`src/rtl/pc_sequencer.sv`:
```
// Program-counter owner and fetch sequencer for the RV32 single-cycle core.
// Optional misaligned-branch trap enabled by defining PC_SEQ_MISALIGN_TRAP_EN.
module pc_sequencer #(
   parameter logic [31:0] RESET_VECTOR = 32'h0000_0000,
   parameter logic [31:0] TRAP_VECTOR  = 32'h0000_0100
) (
   input  logic        clk,
   input  logic        rst,
   output logic        imem_req,
   output logic [31:0] imem_addr,
   input  logic        imem_ack,
   input  logic [31:0] imem_rdata,
   output logic [31:0] instr,
   output logic        instr_valid,
   output logic [31:0] pc,
   input  logic        stall,
   input  logic        branch_taken,
   input  logic [31:0] branch_target,
   input  logic        halt_req,
   output logic        halted,
   output logic        trap,
   output logic [31:0] trap_addr
);

   localparam logic [31:0] NOP = 32'h0000_0013;

   typedef enum logic [1:0] {
      S_BOOT  = 2'd0,
      S_FETCH = 2'd1,
      S_EXEC  = 2'd2,
      S_HALT  = 2'd3
   } state_t;

   state_t      r_state;
   logic [31:0] r_pc;
   logic [31:0] r_instr;
   logic        r_instr_valid;
   logic        r_imem_req;
   logic        r_halted;

   logic        w_accept;
   logic        w_take_branch;
   logic [31:0] w_branch_pc;

   assign w_accept      = (r_state == S_EXEC) && !stall;
   assign w_take_branch = w_accept && !halt_req && branch_taken;

`ifdef PC_SEQ_MISALIGN_TRAP_EN
   logic        r_trap;
   logic [31:0] r_trap_addr;
   logic        w_misaligned;

   assign w_misaligned = (branch_target[1:0] != 2'b00);
   assign w_branch_pc  = w_misaligned ? TRAP_VECTOR : branch_target;

   // trap pulses during the first FETCH cycle after the offending branch
   always_ff @(posedge clk) begin
      if (rst) begin
         r_trap      <= 1'b0;
         r_trap_addr <= 32'h0000_0000;
      end else begin
         r_trap <= w_take_branch && w_misaligned;
         if (w_take_branch && w_misaligned) begin
            r_trap_addr <= branch_target;
         end
      end
   end

   assign trap      = r_trap;
   assign trap_addr = r_trap_addr;
`else
   logic w_unused_trap;

   assign w_branch_pc   = {branch_target[31:2], 2'b00};
   assign trap          = 1'b0;
   assign trap_addr     = 32'h0000_0000;
   assign w_unused_trap = ^{TRAP_VECTOR, branch_target[1:0]};
`endif

   always_ff @(posedge clk) begin
      if (rst) begin
         r_state       <= S_BOOT;
         r_pc          <= RESET_VECTOR;
         r_instr       <= NOP;
         r_instr_valid <= 1'b0;
         r_imem_req    <= 1'b0;
         r_halted      <= 1'b0;
      end else begin
         case (r_state)
            S_BOOT: begin
               r_state    <= S_FETCH;
               r_imem_req <= 1'b1;
            end
            S_FETCH: begin
               if (imem_ack) begin
                  r_instr       <= imem_rdata;
                  r_state       <= S_EXEC;
                  r_imem_req    <= 1'b0;
                  r_instr_valid <= 1'b1;
               end
            end
            S_EXEC: begin
               // a stalled slot ignores redirect and halt requests entirely
               if (!stall) begin
                  r_instr_valid <= 1'b0;
                  if (halt_req) begin
                     r_state  <= S_HALT;
                     r_halted <= 1'b1;
                  end else begin
                     r_state    <= S_FETCH;
                     r_imem_req <= 1'b1;
                     if (branch_taken) begin
                        r_pc <= w_branch_pc;
                     end else begin
                        r_pc <= r_pc + 32'd4;
                     end
                  end
               end
            end
            S_HALT: begin
               r_state <= S_HALT;
            end
            default: begin
               r_state <= S_BOOT;
            end
         endcase
      end
   end

   assign imem_req    = r_imem_req;
   assign imem_addr   = r_pc;
   assign pc          = r_pc;
   assign instr       = r_instr;
   assign instr_valid = r_instr_valid;
   assign halted      = r_halted;

   logic w_unused_accept;
   assign w_unused_accept = w_accept;

endmodule
```
`config.mk`:
```
export PLATFORM = asap7
export DESIGN_NAME = pc_sequencer
export DESIGN_NICKNAME = d
export VERILOG_FILES = /design/src/rtl/pc_sequencer.sv
export SDC_FILE = /design/constraint.sdc
export NUM_CORES = 1
export LEC_CHECK = 0
export CAP_MARGIN = 20
export CELL_PAD_IN_SITES_DETAIL_PLACEMENT = 1
export CELL_PAD_IN_SITES_GLOBAL_PLACEMENT = 1
export CORE_MARGIN = 0.5
export CORE_UTILIZATION = 50
export CORNER = TC
export DETAILED_ROUTE_END_ITERATION = 8
export DONT_BUFFER_PORTS = 1
export HOLD_SLACK_MARGIN = 10.0
export MAX_ROUTING_LAYER = M5
export PLACE_DENSITY_LB_ADDON = 0.1
export SLEW_MARGIN = 20
export SYNTH_ARGS = -nofsm -noshare
export SYNTH_HDL_FRONTEND = slang
export SYNTH_SLANG_ARGS = --single-unit
```
`constraint.sdc`:
```
# times in ps, capacitances in fF
create_clock -name clk -period 853 [get_ports clk]
set_input_delay 0 -clock clk [delete_from_list [all_inputs] [get_ports clk]]
set_output_delay 0 -clock clk [all_outputs]
set_load 5 [all_outputs]
```
==> run_results.csv, run 1 <==
group,metric,value,unit
run_status,outcome,"finished, final reports clean",
drt,routed-wl-m3,938,um
critical_path,cp_cell_sequence,"NAND2x1 > OR2x2 > BUFx3 > NAND2x1 > OA211x2 > BUFx2",
drt,ant_nets,0,
clocking,clk_latency,63,ps
synth,netlist_area,58.2,um2
timing,min_period_over_period,41.2,%
min_path,min_path_type,"in2reg",
final_layout,fin_util,66.8,%
synth,yosys.area.top_type,"DFFHQNx1",
synth,seq_area_frac_synth,33.5,%
die,core_area,113,um2
global_routing,grt_most_used_layer,"M3",
drt,wl_per_cell,2.28,um
global_routing,m2_usage,26.0,%
die,die_h,11.8,um
synth,synth.most_common_cell,"BUFx2",
synth,netlist.area_leader.share,33.5,%
die,ioPinCount,202,
clocking,cts_num_sinks,67,
synth,async_flop_share,0,%
clocking,clock_path_buffers,2,
synth,synth_common_cells,"96 x BUFx2, 79 x INVx1, 67 x DFFHQNx1, 46 x NAND2x1",
clocking,htreeDepth,3,
drt,vias,5586,
clocking,cts_buffers,9,
critical_path,crit_slowest_cell,"BUFx3",
global_routing,grt_use_m4,4.16,%
placed_design,numPortBuffers,0,
timing,finalHoldViolations,0,
drt,drc,0,
timing,period_needed,351,ps
critical_path,start_kind,"flop",
synth,avgSynthCellArea,0.112,um2
critical_path,critPathArrivalTime,410,ps
final_layout,multi_input_area,27.8,um2
power_and_ir_drop,seq_power_share,41.1,%
clocking,clkSlewWorstSetupHoldPaths,22,ps
die,start_util,51.5,%
clocking,cts_tree,"built",
timing,fin_worst_skew,3.86,ps
global_routing,m3_usage,26.1,%
clocking,cts-root-buf,"BUFx4",
synth,yosys_warnings,1,
synth,synthTopCellsByArea,"DFFHQNx1 34%, BUFx2 12%, NAND2x1 6.9%",
global_routing,grt_pass1_wl,2.24,mm
placed_design,dp_hpwl,873,um
critical_path,cp_max_fo,47,
drt,drt_iter0_drc,101,
global_routing,grt_usage,16.3,%
power_and_ir_drop,netSwitchingPower,0.0716,mW
placed_design,gp_congestion,0.552,
final_layout,antennaDiodeCount,0,
timing,max_freq,2850,MHz
critical_path,cp.required,912,ps
synth,netlist_instances,519,
power_and_ir_drop,pwr-share-comb,22.1,%
synth,synthDistinctLibCells,32,
drt,drt-total-wl,1.82,mm
final_layout,fill_cells,1032,
drt,drt-m2-wl,627,um
die,die_x,11.8,um
power_and_ir_drop,internal_power,0.179,mW
critical_path,setup.worst_path.end_class,"flop",
power_and_ir_drop,p_per_area,3320,mW/mm2
timing,finalSetupTns,0,ps
global_routing,grt_pass1_vias,4711,
power_and_ir_drop,p_sw_share,28.5,%
timing,worst_pin_slew,193,ps
global_routing,grt_max_degree,54,
critical_path,critPathKind,"reg2reg",
final_layout,seq_area,19.5,um2
drt,vias_per_cell,6.97,
die,rows,39,
critical_path,cp_slowest_stage_delay,75,ps
drt,dr.pass1.iters,4,
die,dieArea,139,um2
critical_path,cp_common_cell,"NAND2x1",
global_routing,overflow,0,
synth,synthFlopType,"DFFHQNx1",
power_and_ir_drop,p_leak,69.0,nW
final_layout,drive_above_1_share,47.0,%
power_and_ir_drop,max-vdd-ir-drop,1610,uV
drt,route.m4.wl,189,um
final_layout,area.growth.synth_to_final,29.8,%
run,max_cap_viol_count,0,
timing,maxSlewViolCount,0,
timing,setup_viol,0,
power_and_ir_drop,clockPowerShare,36.8,%
timing,relSlewSlack,39.5,%
final_layout,nNetsFinal,788,
synth,synth_seq_cells,67,
timing,rsz0062_at_grt,"false",
registers in the layout, summed over array words and instances (netlist names):
name,flops
imem_req,1
instr_valid,1
instr,32
r_state,2
imem_addr,30
halted,1
repair_timing:
action	4_1_cts	5_1_grt
setup buffers	0	0
gates resized for setup	0	0
hold buffers	113	134
hold endpoints to repair	67	61
final timing paths:
check	slack [ps]	end	from	cells after the start
max reg2reg	502	instr[2]	r_state[1]	6
min	9	imem_addr[14]	branch_target[14]	5
max	502	instr[2]	r_state[1]	6
min reg2reg	79	imem_addr[26]	imem_addr[26]	2
layout by cell type, fill, tap and decap left out, types with 2 or more instances in the layout:
cell,instances
OA21x2,23
INVx1,79
OR5x1,8
OR4x2,2
OAI21x1,7
OR4x1,21
OA211x2,32
AO22x1,4
OR3x1,28
BUFx10,2
AND4x1,6
OR2x2,8
AO32x1,13
BUFx24,2
BUFx4f,2
AO221x1,4
BUFx2,248
DFFHQNx1,67
NAND3x1,5
AOI21x1,5
AND3x1,8
BUFx4,9
BUFx3,4
NOR2x1,8
AO21x1,32
NOR3x1,2
TIELOx1,37
NAND2x1,46
AND2x2,5
through the flow:
stage	std cells	power [mW]	hold WS (ps)	worst slack [ps]	instance area (um2)
2_1_floorplan	555	0.144	10.4	555	59.8
5_1_grt	801	0.256	7.43	491	75.6
4_1_cts	667	0.239	-44.1	511	65.8
6_report	801	0.251	9.25	502	75.6
3_3_place_gp	538	0.140	-2.61	524	55.1
3_5_place_dp	538	0.140	-2.53	524	55.1
power by group through the flow:
stage / registers (mW) / clock network (mW) / logic (mW)
4_1_cts: 0.103 / 0.0923 / 0.0443
3_5_place_dp: 0.106 / 0 / 0.0339
6_report: 0.103 / 0.0925 / 0.0554
2_1_floorplan: 0.106 / 0 / 0.0379
5_1_grt: 0.103 / 0.0952 / 0.0574
3_3_place_gp: 0.106 / 0 / 0.0337
per-layer routing:
metal / part of all wire (%) / vias to the layer above
M1: - / 2068
M2: 34 / 2982
M3: 51 / 408
M4: 10 / 128
M5: 3.8 / 0
M6: 0 / 0
M7: 0 / -
cell families (layout without fill, tap and decap cells):
group	count (synthesis)	count (layout)	synth area share, %
AO/OA/AOI/OAI	123	123	23.1
flip-flops	67	67	33.5
buffers and inverters	178	346	18.6
AND/OR/NAND/NOR	150	150	24.7
other	1	37	0.0751
worst max-delay path: cells and delay by family (launching register included):
family,cells,cell delay (ps)
flops,1,73
buf+inv,2,97
compound gates,1,42
simple gates,3,116
final cells by class:
| cell class | instances | share of cell area [%] |
|---|---|---|
| Multi-Input combinational cell | 273 | 36.8 |
| Sequential cell | 67 | 25.8 |
| Timing Repair Buffer | 251 | 24.3 |
| Inverter | 79 | 4.57 |
| Clock buffer | 16 | 3.32 |
| Tap cell | 78 | 3.01 |
| Tie cell | 37 | 2.14 |
No activity file was read; power rests on OpenSTA's default activity.
==> run 2, diff against run 1 <==
Settings changed: CORE_UTILIZATION 50 to 42.
Clock period 853 ps to 310 ps, I/O delays scaled along.
==> run_results.csv, run 2 (synthesized netlist as in run 1, its figures left out) <==
group,metric,value,unit
global_routing,grt_usage,14.4,%
global_routing,grt_max_degree,39,
power_and_ir_drop,p_leak,78.6,nW
critical_path,cp_max_fo,7,
clocking,cts-root-buf,"BUFx4",
min_path,min_path_type,"in2reg",
die,ioPinCount,202,
critical_path,critPathKind,"reg2reg",
die,start_util,42.8,%
placed_design,postPlaceCellArea,59.2,um2
final_layout,design_area,80.9,um2
critical_path,critPathArrivalTime,352,ps
placed_design,pre_cts_ws,15.3,ps
drt,drt_iter0_drc,82,
timing,finalSetupTns,0,ps
global_routing,overflow,0,
clocking,clkSlewWorstSetupHoldPaths,24,ps
critical_path,setup.worst_path.end_class,"flop",
drt,vias_per_cell,6.55,
final_layout,multi_input_area,27.8,um2
placed_design,dp_hpwl,1.01,mm
clocking,htreeDepth,3,
timing,relSlewSlack,53.4,%
power_and_ir_drop,seq_power_share,38.9,%
final_layout,mostFrequentLayoutCells,"257 x BUFx2, 79 x INVx1, 67 x DFFHQNx1",
die,die_x,12.8,um
critical_path,cp.required,362,ps
clocking,clock_path_buffers,2,
final_layout,area.growth.synth_to_final,38.9,%
drt,ant_nets,0,
drt,vias,5647,
timing,setup_viol,0,
final_layout,largest_reg_flops,32,
power_and_ir_drop,clockPowerShare,39.0,%
clocking,cts_num_sinks,67,
critical_path,worstRegToRegCells,7,
timing,finalHoldViolations,0,
clocking,clk_latency,64,ps
clocking,cts_buffers,9,
power_and_ir_drop,internal_power,0.524,mW
drt,wl_per_cell,2.03,um
timing,maxSlewViolCount,0,
drt,drc,0,
clocking,ctsResizeCount,0,
placed_design,numPortBuffers,0,
power_and_ir_drop,p_per_area,8950,mW/mm2
final_layout,drive_above_1_share,50.6,%
final_layout,final_common_cell,"BUFx2",
drt,dr.pass1.iters,6,
timing,rsz0062_at_grt,"false",
die,dieArea,163,um2
die,core_area,136,um2
power_and_ir_drop,power,0.724,mW
timing,worst_pin_slew,149,ps
timing,fin_worst_skew,4.06,ps
global_routing,grt_pass1_vias,4969,
power_and_ir_drop,max-vdd-ir-drop,4150,uV
timing,period_needed,300,ps
power_and_ir_drop,p_sw_share,27.5,%
global_routing,grt_pass1_wl,2.31,mm
placed_design,gp_congestion,0.612,
final_layout,seq_area,19.5,um2
timing,max_freq,3330,MHz
die,die_h,12.8,um
final_layout,fill_cells,1169,
power_and_ir_drop,pwr-share-comb,22.1,%
timing,whs,12.7,ps
drt,drt-total-wl,1.75,mm
power_and_ir_drop,netSwitchingPower,0.199,mW
final_layout,nNetsFinal,841,
min_path,hold_depth,5,
critical_path,start_kind,"flop",
clocking,cts_tree,"built",
final_layout,antennaDiodeCount,0,
run_status,outcome,"finished, final reports clean",
timing,min_period_over_period,96.8,%
timing,timing.final.ws_setup,9.85,ps
run,max_cap_viol_count,0,
die,rows,43,
==> run 2: area by class of cell <==
type,instances,share of cell area (%)
well taps,86,3.10
tie cells,37,2.00
inverters,79,4.27
flip-flops and latches,67,24.2
multi-input cells,273,34.4
clock buffers,15,3.41
repair buffers,304,28.5
clock inverters,1,0.126
==> run 2: final timing paths <==
kind / start / end / slack (ps)
setup reg to reg: imem_addr[4] / imem_addr[23] / 10
setup / recovery: imem_addr[4] / imem_addr[23] / 10
hold / removal: branch_target[26] / imem_addr[26] / 13
hold reg to reg: imem_addr[30] / imem_addr[30] / 77
==> run 2: power groups by stage <==
stage	clock network, mW	logic (mW)	registers [mW]
after floorplan	0	0.104	0.291
after global placement	0	0.0986	0.291
after detailed placement	0	0.0991	0.292
after CTS	0.286	0.131	0.281
after global routing	0.293	0.166	0.282
final	0.282	0.160	0.282
==> run 2: worst max-delay path, stage by stage, from the launching register on <==
cell and delay, ps:
DFFHQNx1 63, OR3x4 59, OR3x1 37, BUFx3 28
OR3x1 39, OAI22x1 17, BUFx2 21, AO32x1 23
==> run 2: per-layer routing <==
layer / GRT usage [%] / up-vias / wire length (um)
M6: - / 0 / 0
M5: 3.79 / 0 / 67
M3: 21.9 / 349 / 889
M2: 23.9 / 2990 / 653
M4: 4.70 / 134 / 138
M1: - / 2174 / -
M7: - / - / 0
==> run 2: repair_timing <==
| item | in CTS | in global routing |
|---|---|---|
| hold buffers | 124 | 133 |
| setup buffers | 0 | 1 |
| setup endpoints to repair | 0 | 4 |
| endpoints found under the hold margin | 67 | 63 |
==> run 2: stage by stage <==
step	std cells	utilization, %
2_1_floorplan	555	-
3_3_place_gp	588	43.5
3_5_place_dp	588	43.5
4_1_cts	728	52.3
5_1_grt	862	59.5
6_report	862	59.5
==> run 3, diff against run 2 <==
Settings changed: ABC_AREA set to 1, GPL_TIMING_DRIVEN set to 0.
==> run_results.csv, run 3 <==
group,metric,value,unit
run_status,outcome,"finished with violations",
run_status,violations,"setup timing",
power_and_ir_drop,clockPowerShare,31.7,%
global_routing,grt_max_degree,12,
final_layout,drive_above_1_share,56.5,%
drt,wl_per_cell,2.08,um
synth,netlist.area_leader.share,30.3,%
die,die_x,13.4,um
die,die_h,13.4,um
critical_path,critPathKind,"reg2reg",
synth,async_flop_share,0,%
critical_path,setup.worst_path.end_class,"flop",
placed_design,gp_congestion,0.609,
placed_design,pre_cts_ws,26.1,ps
drt,drc,0,
die,start_util,43.1,%
global_routing,overflow,0,
power_and_ir_drop,p_sw_share,30.8,%
global_routing,grt_use_m4,4.53,%
timing,relSlewSlack,73.2,%
clocking,clk_latency,64,ps
power_and_ir_drop,pwr-share-comb,28.3,%
power_and_ir_drop,p_per_area,7730,mW/mm2
final_layout,antennaDiodeCount,0,
drt,routed-wl-m3,1.04,mm
die,dieArea,179,um2
placed_design,numPortBuffers,0,
timing,min_period_over_period,101,%
synth,yosys.area.top_type,"DFFHQNx1",
min_path,min_path_type,"in2reg",
power_and_ir_drop,netSwitchingPower,0.219,mW
drt,vias,6161,
die,rows,45,
critical_path,critPathArrivalTime,365,ps
global_routing,grt_most_used_layer,"M3",
clocking,cts_buffers,9,
timing,setup_viol,2,
final_layout,final_common_cell,"BUFx2",
power_and_ir_drop,p_leak,92.1,nW
power_and_ir_drop,seq_power_share,40.0,%
global_routing,grt_usage,15.4,%
global_routing,grt_pass1_wl,2.66,mm
drt,dr.pass1.iters,3,
power_and_ir_drop,power,0.711,mW
global_routing,m2_usage,23.6,%
final_layout,largest_reg_flops,32,
clocking,htreeDepth,3,
clocking,clkSlewWorstSetupHoldPaths,23,ps
die,ioPinCount,202,
drt,vias_per_cell,6.11,
global_routing,m3_usage,24.6,%
run,max_cap_viol_count,0,
synth,yosys_warnings,1,
timing,fin_worst_skew,4.09,ps
final_layout,mostFrequentLayoutCells,"374 x BUFx2, 81 x OA21x2, 76 x INVx1",
synth,synthFlopType,"DFFHQNx1",
timing,period_needed,312,ps
placed_design,dp_hpwl,1.20,mm
synth,seq_area_frac_synth,30.3,%
critical_path,cp_max_fo,10,
synth,synth_seq_cells,67,
die,core_area,150,um2
drt,ant_nets,0,
drt,drt-m2-wl,767,um
drt,drt-total-wl,2.09,mm
synth,synthTopCellsByArea,"DFFHQNx1 30%, OA21x2 13%, BUFx2 9.6%",
synth,netlist_area,64.5,um2
timing,finalSetupTns,-3.07,ps
synth,avgSynthCellArea,0.112,um2
timing,max_freq,3210,MHz
drt,drt_iter0_drc,89,
synth,synth.most_common_cell,"BUFx2",
critical_path,cp.required,363,ps
clocking,cts_tree,"built",
synth,synthDistinctLibCells,32,
drt,route.m4.wl,206,um
timing,timing.final.ws_setup,-1.77,ps
final_layout,fill_cells,1311,
global_routing,grt_pass1_vias,5660,
timing,worst_pin_slew,85.7,ps
timing,finalHoldViolations,0,
clocking,cts_num_sinks,67,
power_and_ir_drop,max-vdd-ir-drop,2440,uV
final_layout,nNetsFinal,984,
clocking,cts-root-buf,"BUFx4",
critical_path,start_kind,"flop",
synth,synth_common_cells,"85 x BUFx2, 81 x OA21x2, 76 x INVx1, 67 x DFFHQNx1, 57 x NAND2x1",
power_and_ir_drop,internal_power,0.492,mW
timing,maxSlewViolCount,0,
final_layout,area.growth.synth_to_final,42.5,%
clocking,clock_path_buffers,2,
timing,rsz0062_at_grt,"true",
synth,netlist_instances,578,
run 3: final timing paths:
kind / startpoint / to / slack, ps / cells past startpoint
hold reg to reg: imem_req / imem_req / 90 / 3
hold / removal: branch_target[28] / imem_addr[28] / 12 / 6
setup / recovery: r_state[0] / imem_addr[30] / -2 / 10
setup reg to reg: r_state[0] / imem_addr[30] / -2 / 10
run 3: area by class of cell:
type / count / area [um2] / share of cell area, %
Multi-Input combinational cell: 340 / 34.5 / 37.6
Timing Repair Buffer: 289 / 21.1 / 22.9
Sequential cell: 67 / 19.5 / 21.3
Buffer: 92 / 6.95 / 7.57
Inverter: 78 / 3.44 / 3.74
Tap cell: 90 / 2.62 / 2.86
Clock buffer: 15 / 2.03 / 2.20
Tie cell: 37 / 1.62 / 1.76
Clock inverter: 1 / 0.102 / 0.111
run 3: kinds of logic after synthesis:
| family | share of synthesized area [%] |
|---|---|
| and+or+nand+nor | 23.0 |
| xor gates and xnor gates | 2.28 |
| other | 0.0678 |
| AOI/OAI and AO/OA | 28.3 |
| DFF | 30.3 |
| buffers and inverters | 16.1 |
run 3: worst max-delay path: stages (launching register included):
cell and delay (ps):
DFFHQNx1 60, INVx1 22, OR3x1 46, NOR2x2 30, BUFx3 36, OA21x2 26, BUFx2 18, NAND2x1 9
BUFx2 20, AOI21x1 11, BUFx2 21
run 3: stage by stage:
stage / hold WS [ps] / cell area [um2] / std cells / util (%)
finish: 11.8 / 91.9 / 1009 / 61.4
global placement: 10.9 / 68.7 / 704 / 45.9
floorplan: 10.8 / 66.1 / 614 / -
global route: 9.89 / 91.9 / 1009 / 61.4
CTS: -38.5 / 81.5 / 866 / 54.5
detailed placement: 11.0 / 68.7 / 704 / 45.9
run 3: what timing repair did:
item,in CTS,in global routing
endpoints found under the setup margin,0,5
hold endpoints to repair,67,63
setup buffers,0,1
gates resized for setup,0,1
hold buffers,146,142
run 3: per-layer routing:
| metal | vias to the layer above | share of wire, % |
|---|---|---|
| M6 | 0 | 0 |
| M3 | 420 | 50 |
| M5 | 0 | 3.9 |
| M7 | - | 0 |
| M1 | 2402 | - |
| M2 | 3224 | 37 |
| M4 | 115 | 9.8 |
run 3: power by group through the flow:
stage	sequential (mW)	clock, mW	combinational [mW]
global route	0.285	0.235	0.208
global placement	0.293	0	0.130
CTS	0.282	0.226	0.161
finish	0.284	0.226	0.201
detailed placement	0.293	0	0.131
floorplan	0.292	0	0.121
